$ cat src/rtl/spwm_channel_if.sv
// Handshake and gate bundle between the sequencing FSM and one SPWM carrier channel.
interface spwm_channel_if #(
  parameter int DW = 10
);
  logic          ePWMs;
  logic          rst_syn;
  logic [DW-1:0] duty;
  logic          rdy;
  logic          pwm_h;
  logic          pwm_l;

  modport master (output ePWMs, rst_syn, duty, input rdy, pwm_h, pwm_l);
  modport slave  (input ePWMs, rst_syn, duty, output rdy, pwm_h, pwm_l);
endinterface

$ cat src/rtl/spwm_channel.sv
// One SPWM carrier channel: carrier counter, duty latch with clamp,
// trailing-edge compare, and a dead-time gate FSM driving a complementary pair.
module spwm_channel #(
  parameter int CW       = 10,
  parameter int PERIOD   = 1000,
  parameter int DW       = 10,
  parameter int LOAD_CNT = 4,
  parameter int DEAD     = 8
) (
  input  logic          clk,
  input  logic          rst,
  spwm_channel_if.slave bus
);

  // Wide enough for both the duty word and the CW+1 bit carrier compare.
  localparam int XW = ((DW > CW) ? DW : CW) + 1;
  localparam logic [XW-1:0] DMAX = XW'(PERIOD - LOAD_CNT - 1);

  typedef enum logic [1:0] {OFF, DT, HI, LO} st_t;

  logic          running;
  logic [CW-1:0] cnt;
  logic [CW-1:0] duty_l;
  logic          wrap;
  logic [XW-1:0] duty_x;
  logic [XW-1:0] duty_c;
  logic [CW:0]   thr;
  logic          cmp;

  st_t           st, st_n;
  logic          tgt, tgt_n;
  logic [7:0]    dcnt, dcnt_n;
  logic          pwm_h_q, pwm_l_q;
  logic          pwm_h_n, pwm_l_n;

  assign running = bus.ePWMs & ~bus.rst_syn;
  assign wrap    = (cnt == CW'(PERIOD - 1));

  // rdy decodes the registered counter, so it cannot glitch.
  assign bus.rdy = running & wrap;

  // Clamp keeps cmp low through cnt==LOAD_CNT, so reloading duty_l never glitches the gate.
  assign duty_x = XW'(bus.duty);
  assign duty_c = (duty_x > DMAX) ? DMAX : duty_x;

  // Trailing-edge aligned: the on-time sits at the end of the period.
  assign thr = (CW+1)'(PERIOD) - {1'b0, duty_l};
  assign cmp = running & ({1'b0, cnt} >= thr);

  // Carrier counter: free-runs while enabled, held at 0 otherwise.
  always_ff @(posedge clk or negedge rst) begin
    if (!rst)          cnt <= '0;
    else if (!running) cnt <= '0;
    else if (wrap)     cnt <= '0;
    else               cnt <= cnt + 1'b1;
  end

  // Duty latch: sample once per period at cnt==LOAD_CNT.
  always_ff @(posedge clk or negedge rst) begin
    if (!rst)                            duty_l <= '0;
    else if (!running)                   duty_l <= '0;
    else if (cnt == CW'(LOAD_CNT))       duty_l <= duty_c[CW-1:0];
  end

  // Gate FSM state register; gate outputs are registered from the next state.
  always_ff @(posedge clk or negedge rst) begin
    if (!rst) begin
      st      <= OFF;
      tgt     <= 1'b0;
      dcnt    <= '0;
      pwm_h_q <= 1'b0;
      pwm_l_q <= 1'b0;
    end else begin
      st      <= st_n;
      tgt     <= tgt_n;
      dcnt    <= dcnt_n;
      pwm_h_q <= pwm_h_n;
      pwm_l_q <= pwm_l_n;
    end
  end

  // Gate FSM next state: every cmp change passes through DEAD cycles of both-low.
  always_comb begin
    st_n   = st;
    tgt_n  = tgt;
    dcnt_n = dcnt;
    if (!running) begin
      st_n   = OFF;
      tgt_n  = 1'b0;
      dcnt_n = '0;
    end else begin
      case (st)
        OFF: begin
          st_n   = DT;
          tgt_n  = cmp;
          dcnt_n = '0;
        end
        DT: begin
          if (cmp != tgt) begin
            tgt_n  = cmp;
            dcnt_n = '0;
          end else if (dcnt == 8'(DEAD - 1)) begin
            st_n = tgt ? HI : LO;
          end else begin
            dcnt_n = dcnt + 8'd1;
          end
        end
        HI: begin
          if (!cmp) begin
            st_n   = DT;
            tgt_n  = 1'b0;
            dcnt_n = '0;
          end
        end
        LO: begin
          if (cmp) begin
            st_n   = DT;
            tgt_n  = 1'b1;
            dcnt_n = '0;
          end
        end
        default: st_n = OFF;
      endcase
    end
  end

  // Gate FSM outputs: one gate per conducting state, never both.
  always_comb begin
    pwm_h_n = (st_n == HI);
    pwm_l_n = (st_n == LO);
  end

  assign bus.pwm_h = pwm_h_q;
  assign bus.pwm_l = pwm_l_q;

endmodule

$ cat src/flat_wrapper.sv
// flat-port wrapper written by rule: the top's interface ports become plain ports
module spwm_channel_flat 
#(
  parameter int CW       = 10,
  parameter int PERIOD   = 1000,
  parameter int DW       = 10,
  parameter int LOAD_CNT = 4,
  parameter int DEAD     = 8
)
  (clk, rst, bus_ePWMs, bus_rst_syn, bus_duty, bus_rdy, bus_pwm_h, bus_pwm_l);
  spwm_channel_if #(.DW(DW)) bus_i ();
  input  logic clk;
  input  logic rst;
  input wire logic [$bits(bus_i.ePWMs)-1:0] bus_ePWMs;
  input wire logic [$bits(bus_i.rst_syn)-1:0] bus_rst_syn;
  input wire logic [$bits(bus_i.duty)-1:0] bus_duty;
  output wire logic [$bits(bus_i.rdy)-1:0] bus_rdy;
  output wire logic [$bits(bus_i.pwm_h)-1:0] bus_pwm_h;
  output wire logic [$bits(bus_i.pwm_l)-1:0] bus_pwm_l;
  assign bus_i.ePWMs = bus_ePWMs;
  assign bus_i.rst_syn = bus_rst_syn;
  assign bus_i.duty = bus_duty;
  assign bus_rdy = bus_i.rdy;
  assign bus_pwm_h = bus_i.pwm_h;
  assign bus_pwm_l = bus_i.pwm_l;
  spwm_channel #(.CW(CW), .PERIOD(PERIOD), .DW(DW), .LOAD_CNT(LOAD_CNT), .DEAD(DEAD)) u_core (.clk(clk), .rst(rst), .bus(bus_i));
endmodule
$ cat config.mk
export PLATFORM = ihp-sg13g2
export DESIGN_NAME = spwm_channel_flat
export DESIGN_NICKNAME = d
export VERILOG_FILES = /design/src/rtl/spwm_channel_if.sv /design/src/rtl/spwm_channel.sv /design/src/flat_wrapper.sv
export SDC_FILE = /design/constraint.sdc
export NUM_CORES = 1
export LEC_CHECK = 0
export BUFFER_PORTS_ARGS = -buffer_cell sg13g2_buf_2
export CORE_UTILIZATION = 55
export CTS_BUF_LIST = sg13g2_buf_8
export DETAILED_ROUTE_END_ITERATION = 10
export GPL_TIMING_DRIVEN = 0
export PLACE_DENSITY_LB_ADDON = 0.25
export SETUP_SLACK_MARGIN = 0.3
export SYNTH_ARGS = -nofsm -noshare
export SYNTH_HDL_FRONTEND = slang
export SYNTH_SLANG_ARGS = --single-unit
$ cat constraint.sdc
create_clock -name clk -period 3.69 [get_ports clk]
set_input_delay 0.369 -clock clk [delete_from_list [all_inputs] [get_ports clk]]
set_output_delay 0.369 -clock clk [all_outputs]
set_load 0.02 [all_outputs]
==> reports/results.txt, run 1 <==
Run status -> finished, final reports clean
Sw Share -> 15.2%
Vias in the first global route -> 1991
Most frequent cells in the layout -> 33 x dfrbpq_1, 28 x nand2_1, 26 x a21oi_1
Post-synthesis xor/xnor area fraction -> 4.50%
Max-fanout violation count -> 0
Initial Util -> 58.3%
Syn Nets -> 277
Share of synthesized cell area in and, or, nand and nor gates -> 28.1%
Crit path max-delay cell type -> dfrbpq_1
Cell row count -> 21
Clock group share of total power -> 36.2%
Congestion Overflow GR -> 0
Slew @ Worst Pin -> 0.326 ns
Clock latency on the worst-skew pair -> 0.17 ns
Syn Std Cell Area -> 3870 um2
Sequential area share after synthesis -> 41.8%
WL/cell -> 20.9 um
FF-to-FF setup slack -> 1.72 ns
Sink of the worst hold path -> u_core.dcnt[3]
Critical path startpoint category -> flip-flop
FF-to-FF Start -> u_core.duty_l[3]
Clk_skew -> 0.00405 ns
Root buffer cell -> buf_8
Number of I/O port buffers -> 16
Core Box Area -> 6630 um2
Hold-critical path depth -> 1
Non-filler cells, final -> 309
First-pass GRT wire length -> 11300 um
Combinational family with the most area after synthesis -> simple AND/OR/NAND/NOR gates
WP buf/inv -> 4
Maxcap violations -> 0
Well Taps -> 0
Cells after Synth -> 263
Ant diodes -> 0
Setup CP Type -> flip-flop to flip-flop
Final worst path period share -> 53.3%
CP max stage delay -> 0.26 ns
Pwr Total -> 0.802 mW
Pre-antenna DRT Iters -> 4
Area Overhead vs Synth -> 12.9%
H-tree levels -> 3
Chip Width -> 119 um
CTS Buffer Depth -> 2
Setup TNS -> 0 ns
Antenna-violating nets left -> 0
Compound-Gate Fraction of Synth Area -> 19.1%
Multiplexer share of the synthesized area -> 0.938%
First DRT Iteration DRCs -> 141
R2r endpoint -> u_core.dcnt[1]
DP Cell Count -> 293
Final Core Density -> 65.8%
Residual DRC -> 0
Nets -> 318
Post-Syn Area per Cell -> 14.7 um2
Clock sinks -> 33
Tmin final -> 1.97 ns
Worst setup EP type -> flip-flop
Total wire length -> 6440 um
Pleak -> 162 nW
CTS-repair resized insts -> 0
CTS tree -> done
#FFs+latches synth -> 33
Worst Path Required -> 3.74 ns
Largest net degree at the start of global routing -> 9
Yosys warns -> 1
Die ar. -> 14100 um2
Max FO, Critical Path -> 8
RSZ-0062 raised after global routing -> false
Worst hold path type -> flip-flop to flip-flop
Cells along the critical path -> or2_1 > and3_1 > buf_4 > nand3_1 > a221oi_1 > buf_8 > buf_1 > nand3_1 > o21ai_1 > a21oi_2 > a21oi_2 > buf_1 > a21o_1
Critical path's top delay family -> compound AO/OA/AOI/OAI gates
Net Switching -> 0.122 mW
Hold buffer count at cts -> 0
Worst rel slew slack -> 87.0%
Share of cells above drive strength 1 -> 12.0%
Initial antenna violation count -> 0
Die Y -> 119 um
Pint -> 0.680 mW
Routed vias -> 1935
Final Setup Violations -> 0
Worst reg-to-reg path cell count -> 13
# Post-CTS Setup Buffers -> 0
Reg power frac -> 60.9%
Max Slew Vio Count -> 0
Combinational Power Share -> 2.9%
HP Start -> u_core.dcnt[3]
GR Util All Layers -> 7.00%
Routability-driven placement congestion ratio -> 0.491
Final HPWL DP -> 4920 um
Clk slew on worst S/H paths -> 0.03 ns
Final hold vios -> 0
Fmax -> 0.508 GHz
CTS buffer count -> 9
Peak supply drop -> 2.05 mV
Most common cell after layout, fill and taps aside -> dfrbpq_1
Vias/cell -> 6.26
CP Data Arrival Time -> 2.02 ns
Unique masters post-synth -> 31
Top Ports -> 17
Pwr Density -> 184 nW/um2
-- per-layer routing --
metal	vias to the layer above	GRT usage, %	wire length, um
Metal3	31	12.0	3200
Metal1	1042	-	-
Metal2	862	16.6	3080
Metal5	-	0	0
Metal4	0	0	162
-- state kept, by name, summed over array words and instances, names as in the netlist --
name / flops
u_core.cnt: 10
u_core.bus.pwm_l: 1
u_core.tgt: 1
u_core.dcnt: 8
u_core.st: 2
u_core.bus.pwm_h: 1
u_core.duty_l: 10
-- how the worst max path moves through the flow --
stage / startpoint / endpoint / cells past startpoint
6_report: u_core.duty_l[3] / u_core.dcnt[1] / 13
3_3_place_gp: u_core.duty_l[1] / u_core.dcnt[1] / 10
4_1_cts: u_core.duty_l[3] / u_core.dcnt[1] / 13
2_1_floorplan: u_core.duty_l[1] / u_core.dcnt[0] / 10
5_1_grt: u_core.duty_l[3] / u_core.dcnt[3] / 12
3_5_place_dp: bus_ePWMs / u_core.dcnt[1] / 12
-- cells in the mapped netlist --
master	instances	area share, %
a21o_1	12	3.9
a21oi_1	26	6.1
a21oi_2	2	0.75
a221oi_1	7	2.6
a22oi_1	7	2.0
and2_1	9	2.1
and3_1	6	2.0
buf_1	6	1.1
buf_2	2	0.47
buf_4	2	0.75
buf_8	2	1.2
dfrbpq_1	33	42
inv_1	14	2.0
mux2_1	2	0.94
nand2_1	28	5.3
nand2b_1	9	2.1
nand3_1	15	3.5
nand4_1	4	1.1
nor2_1	22	4.1
nor2b_1	4	0.94
nor3_1	9	2.1
nor4_1	2	0.56
nor4_2	2	1.1
o21ai_1	16	3.8
or2_1	3	0.70
or2_2	1	0.28
or3_1	3	0.99
or4_1	2	0.75
or4_2	1	0.42
xnor2_1	8	3.0
xor2_1	4	1.5
-- cells by family (layout without fill, tap and decap cells) --
family | after synthesis | in the layout
simple gates | 120 | 120
compound gates | 70 | 70
flops | 33 | 33
buf+inv | 26 | 72
xor+xnor | 12 | 12
mux | 2 | 2
-- cell type report --
cell class / count / area, um2
plain buffers: 12 / 138
clock buffers: 9 / 212
clock inverters: 7 / 38.1
fillers: 340 / 2260
inverters: 14 / 76.2
multi-input cells: 204 / 2040
flip-flops and latches: 33 / 1620
repair buffers: 30 / 247
-- worst reg2reg max path, stage delays in order (launching register included) --
cell,delay [ns]
dfrbpq_1,0.26
or2_1,0.15
and3_1,0.13
buf_4,0.10
nand3_1,0.08
a221oi_1,0.20
buf_8,0.13
buf_1,0.14
nand3_1,0.11
o21ai_1,0.07
a21oi_2,0.09
a21oi_2,0.08
buf_1,0.17
a21o_1,0.15
-- metrics by stage --
step | area, um2 | hold slack [ns] | setup slack [ns]
final | 4370 | 0.326 | 1.72
after global routing | 4370 | 0.344 | 1.55
after CTS | 4370 | 0.323 | 1.73
after detailed placement | 4120 | 0.316 | 1.66
after global placement | 4010 | 0.313 | 1.88
after floorplan | 3870 | 0.292 | 2.12
-- power groups by stage --
stage,combinational (mW),sequential (mW),clock [mW]
after floorplan,0.00878,0.493,0
after global placement,0.0204,0.493,0
after detailed placement,0.0232,0.493,0
after CTS,0.0234,0.489,0.293
after global routing,0.0258,0.489,0.308
final,0.0232,0.489,0.290
Power figures use the tool's default switching activity.
==> run 2, diff against run 1 <==
==> constraint.sdc (replaced) <==
create_clock -name clk -period 2.04 [get_ports clk]
set_input_delay 0.204 -clock clk [delete_from_list [all_inputs] [get_ports clk]]
set_output_delay 0.204 -clock clk [all_outputs]
set_load 0.02 [all_outputs]
==> reports/results.txt, run 2 (synthesis gave the netlist of run 1 again) <==
Final worst path period share -> 85.9% (was 53.3%)
Maxcap violations -> 0 (unchanged)
FF-to-FF setup slack -> 0.29 ns (was 1.72 ns)
Largest regs -> u_core.cnt: 10 flops, u_core.duty_l: 10 flops, u_core.dcnt: 8 flops (unchanged)
Final HPWL DP -> 4920 um (unchanged)
Antenna-violating nets left -> 0 (unchanged)
HP Start -> bus_duty[0] (was u_core.dcnt[3])
Pleak -> 153 nW (was 162 nW)
Hold buffer count at cts -> 0 (unchanged)
Max-fanout violation count -> 0 (unchanged)
Congestion Overflow GR -> 0 (unchanged)
First DRT Iteration DRCs -> 163 (was 141)
Pwr Total -> 1.45 mW (was 0.802 mW)
Core Box Area -> 6630 um2 (unchanged)
Number of I/O port buffers -> 16 (unchanged)
Vias/cell -> 6.16 (was 6.26)
Crit path max-delay cell type -> mux2_1 (was dfrbpq_1)
Non-filler cells, final -> 327 (was 309)
DP Cell Count -> 293 (unchanged)
WP buf/inv -> 3 (was 4)
Most common cell after layout, fill and taps aside -> buf_1 (was dfrbpq_1)
Nets -> 336 (was 318)
Routability-driven placement congestion ratio -> 0.491 (unchanged)
CP startpoint -> u_core.duty_l[0] (was u_core.duty_l[3])
FF-to-FF Start -> u_core.duty_l[0] (was u_core.duty_l[3])
Tmin final -> 1.75 ns (was 1.97 ns)
CP max stage delay -> 0.22 ns (was 0.26 ns)
CP Data Arrival Time -> 1.80 ns (was 2.02 ns)
RSZ-0062 raised after global routing -> true (was false)
Initial antenna violation count -> 0 (unchanged)
Worst rel slew slack -> 87.0% (about the same)
Clk slew on worst S/H paths -> 0.03 ns (about the same)
Largest net degree at the start of global routing -> 9 (unchanged)
CTS Buffer Depth -> 2 (unchanged)
Pre-antenna DRT Iters -> 4 (unchanged)
DP Area -> 4120 um2 (unchanged)
Most frequent cells in the layout -> 30 x buf_1, 28 x nand2_1, 26 x dfrbpq_1 (was 33 x dfrbpq_1, 28 x nand2_1, 26 x a21oi_1)
Setup CP Type -> flip-flop to flip-flop (unchanged)
Well Taps -> 0 (unchanged)
H-tree levels -> 3 (unchanged)
Residual DRC -> 0 (unchanged)
Share of cells above drive strength 1 -> 17.1% (was 12.0%)
GR Util All Layers -> 7.26% (was 7.00%)
Area Overhead vs Synth -> 18.2% (was 12.9%)
Top Ports -> 17 (unchanged)
Max Slew Vio Count -> 0 (unchanged)
Critical path startpoint category -> flip-flop (unchanged)
Worst setup EP type -> flip-flop (unchanged)
Initial Util -> 58.3% (unchanged)
Clock sinks -> 33 (unchanged)
Pwr Density -> 318 nW/um2 (was 184 nW/um2)
Cell row count -> 21 (unchanged)
Die ar. -> 14100 um2 (unchanged)
Critical path's top delay family -> compound AO/OA/AOI/OAI gates (unchanged)
Worst Path Required -> 2.09 ns (was 3.74 ns)
Setup TNS -> 0 ns (unchanged)
Peak supply drop -> 3.72 mV (was 2.05 mV)
Final Setup Violations -> 0 (unchanged)
CTS buffer count -> 9 (unchanged)
Slew @ Worst Pin -> 0.326 ns (about the same)
Fmax -> 0.571 GHz (was 0.508 GHz)
First-pass GRT wire length -> 11700 um (was 11300 um)
Ant diodes -> 0 (unchanged)
Clock latency on the worst-skew pair -> 0.17 ns (about the same)
CTS tree -> done (unchanged)
Final hold vios -> 0 (unchanged)
Chip Width -> 119 um (unchanged)
Cells along the critical path -> or4_1 > buf_2 > and3_1 > buf_4 > xnor2_1 > nor4_2 > o21ai_1 > a22oi_1 > mux2_1 > a21oi_2 > buf_8 > a21o_1 (was or2_1 > and3_1 > buf_4 > nand3_1 > a221oi_1 > buf_8 > buf_1 > nand3_1 > o21ai_1 > a21oi_2 > a21oi_2 > buf_1 > a21o_1)
Root buffer cell -> buf_8 (unchanged)
Routed vias -> 2014 (was 1935)
Die Y -> 119 um (unchanged)
WL/cell -> 21.0 um (was 20.9 um)
Worst hold path type -> input pin to flip-flop (was flip-flop to flip-flop)
Run status -> finished, final reports clean (unchanged)
Clk_skew -> 0.00443 ns (was 0.00405 ns)
Max FO, Critical Path -> 8 (unchanged)
Final instance area -> 4570 um2 (was 4370 um2)
Vias in the first global route -> 2056 (was 1991)
Total wire length -> 6880 um (was 6440 um)
-- run 2: cell types whose count changed in the layout (fill, tap and decap cells not counted), moves of 3 or more --
| cell | change |
|---|---|
| dfrbpq_2 | +7 |
| buf_2 | +4 |
| buf_4 | +3 |
| buf_1 | +10 |
| dfrbpq_1 | -7 |
-- run 2: repair_timing --
item                                    4_1_cts  5_1_grt
pin swaps                                     9       11
endpoints found under the setup margin        8       12
setup buffers                                10        8
resized for setup                            15        5
-- run 2: final timing paths --
kind	to	depth (start not counted)
min in group asynchronous	u_core.cnt[8]	2
setup / recovery	u_core.dcnt[1]	12
max in group asynchronous	u_core.duty_l[7]	4
hold reg to reg	u_core.duty_l[6]	2
hold / removal	u_core.duty_l[0]	3
setup reg to reg	u_core.dcnt[1]	12
-- run 2: worst reg2reg max path: stages (launching register included) --
cell	delay, ns
dfrbpq_2	0.19
or4_1	0.21
buf_2	0.09
and3_1	0.07
buf_4	0.08
xnor2_1	0.12
nor4_2	0.11
o21ai_1	0.07
a22oi_1	0.18
mux2_1	0.22
a21oi_2	0.09
buf_8	0.11
a21o_1	0.10
-- run 2: stage by stage --
step | hold slack (ns) | setup WS (ns) | utilization, %
floorplan | 0.292 | 0.465 | -
global placement | 0.313 | 0.233 | 60.5
detailed placement | 0.316 | 0.0993 | 62.1
CTS | 0.199 | 0.302 | 67.7
global route | 0.200 | 0.174 | 68.9
finish | 0.202 | 0.288 | 68.9
-- run 2: power breakdown --
group          internal, mW  total [mW]  switching (mW)
Combinational        0.0173      0.0438          0.0264
Clock                 0.333       0.524           0.190
Sequential            0.881       0.885         0.00338
Total                  1.23        1.45           0.220
-- run 2: routing by layer --
layer | GRT usage [%] | share of wire (%) | vias to the layer above | wire length (um)
Metal1 | - | - | 1077 | -
Metal2 | 17.3 | 49 | 894 | 3400
Metal3 | 12.3 | 47 | 43 | 3250
Metal4 | 0 | 3.4 | 0 | 232
Metal5 | 0 | 0 | - | 0
-- run 2: area by class of cell --
class / instances / area [um2]
multi-input cells: 204 / 2050
clock buffers: 9 / 212
clock inverters: 7 / 38.1
flip-flops and latches: 33 / 1630
repair buffers: 48 / 410
plain buffers: 12 / 151
inverters: 14 / 76.2
fillers: 326 / 2060
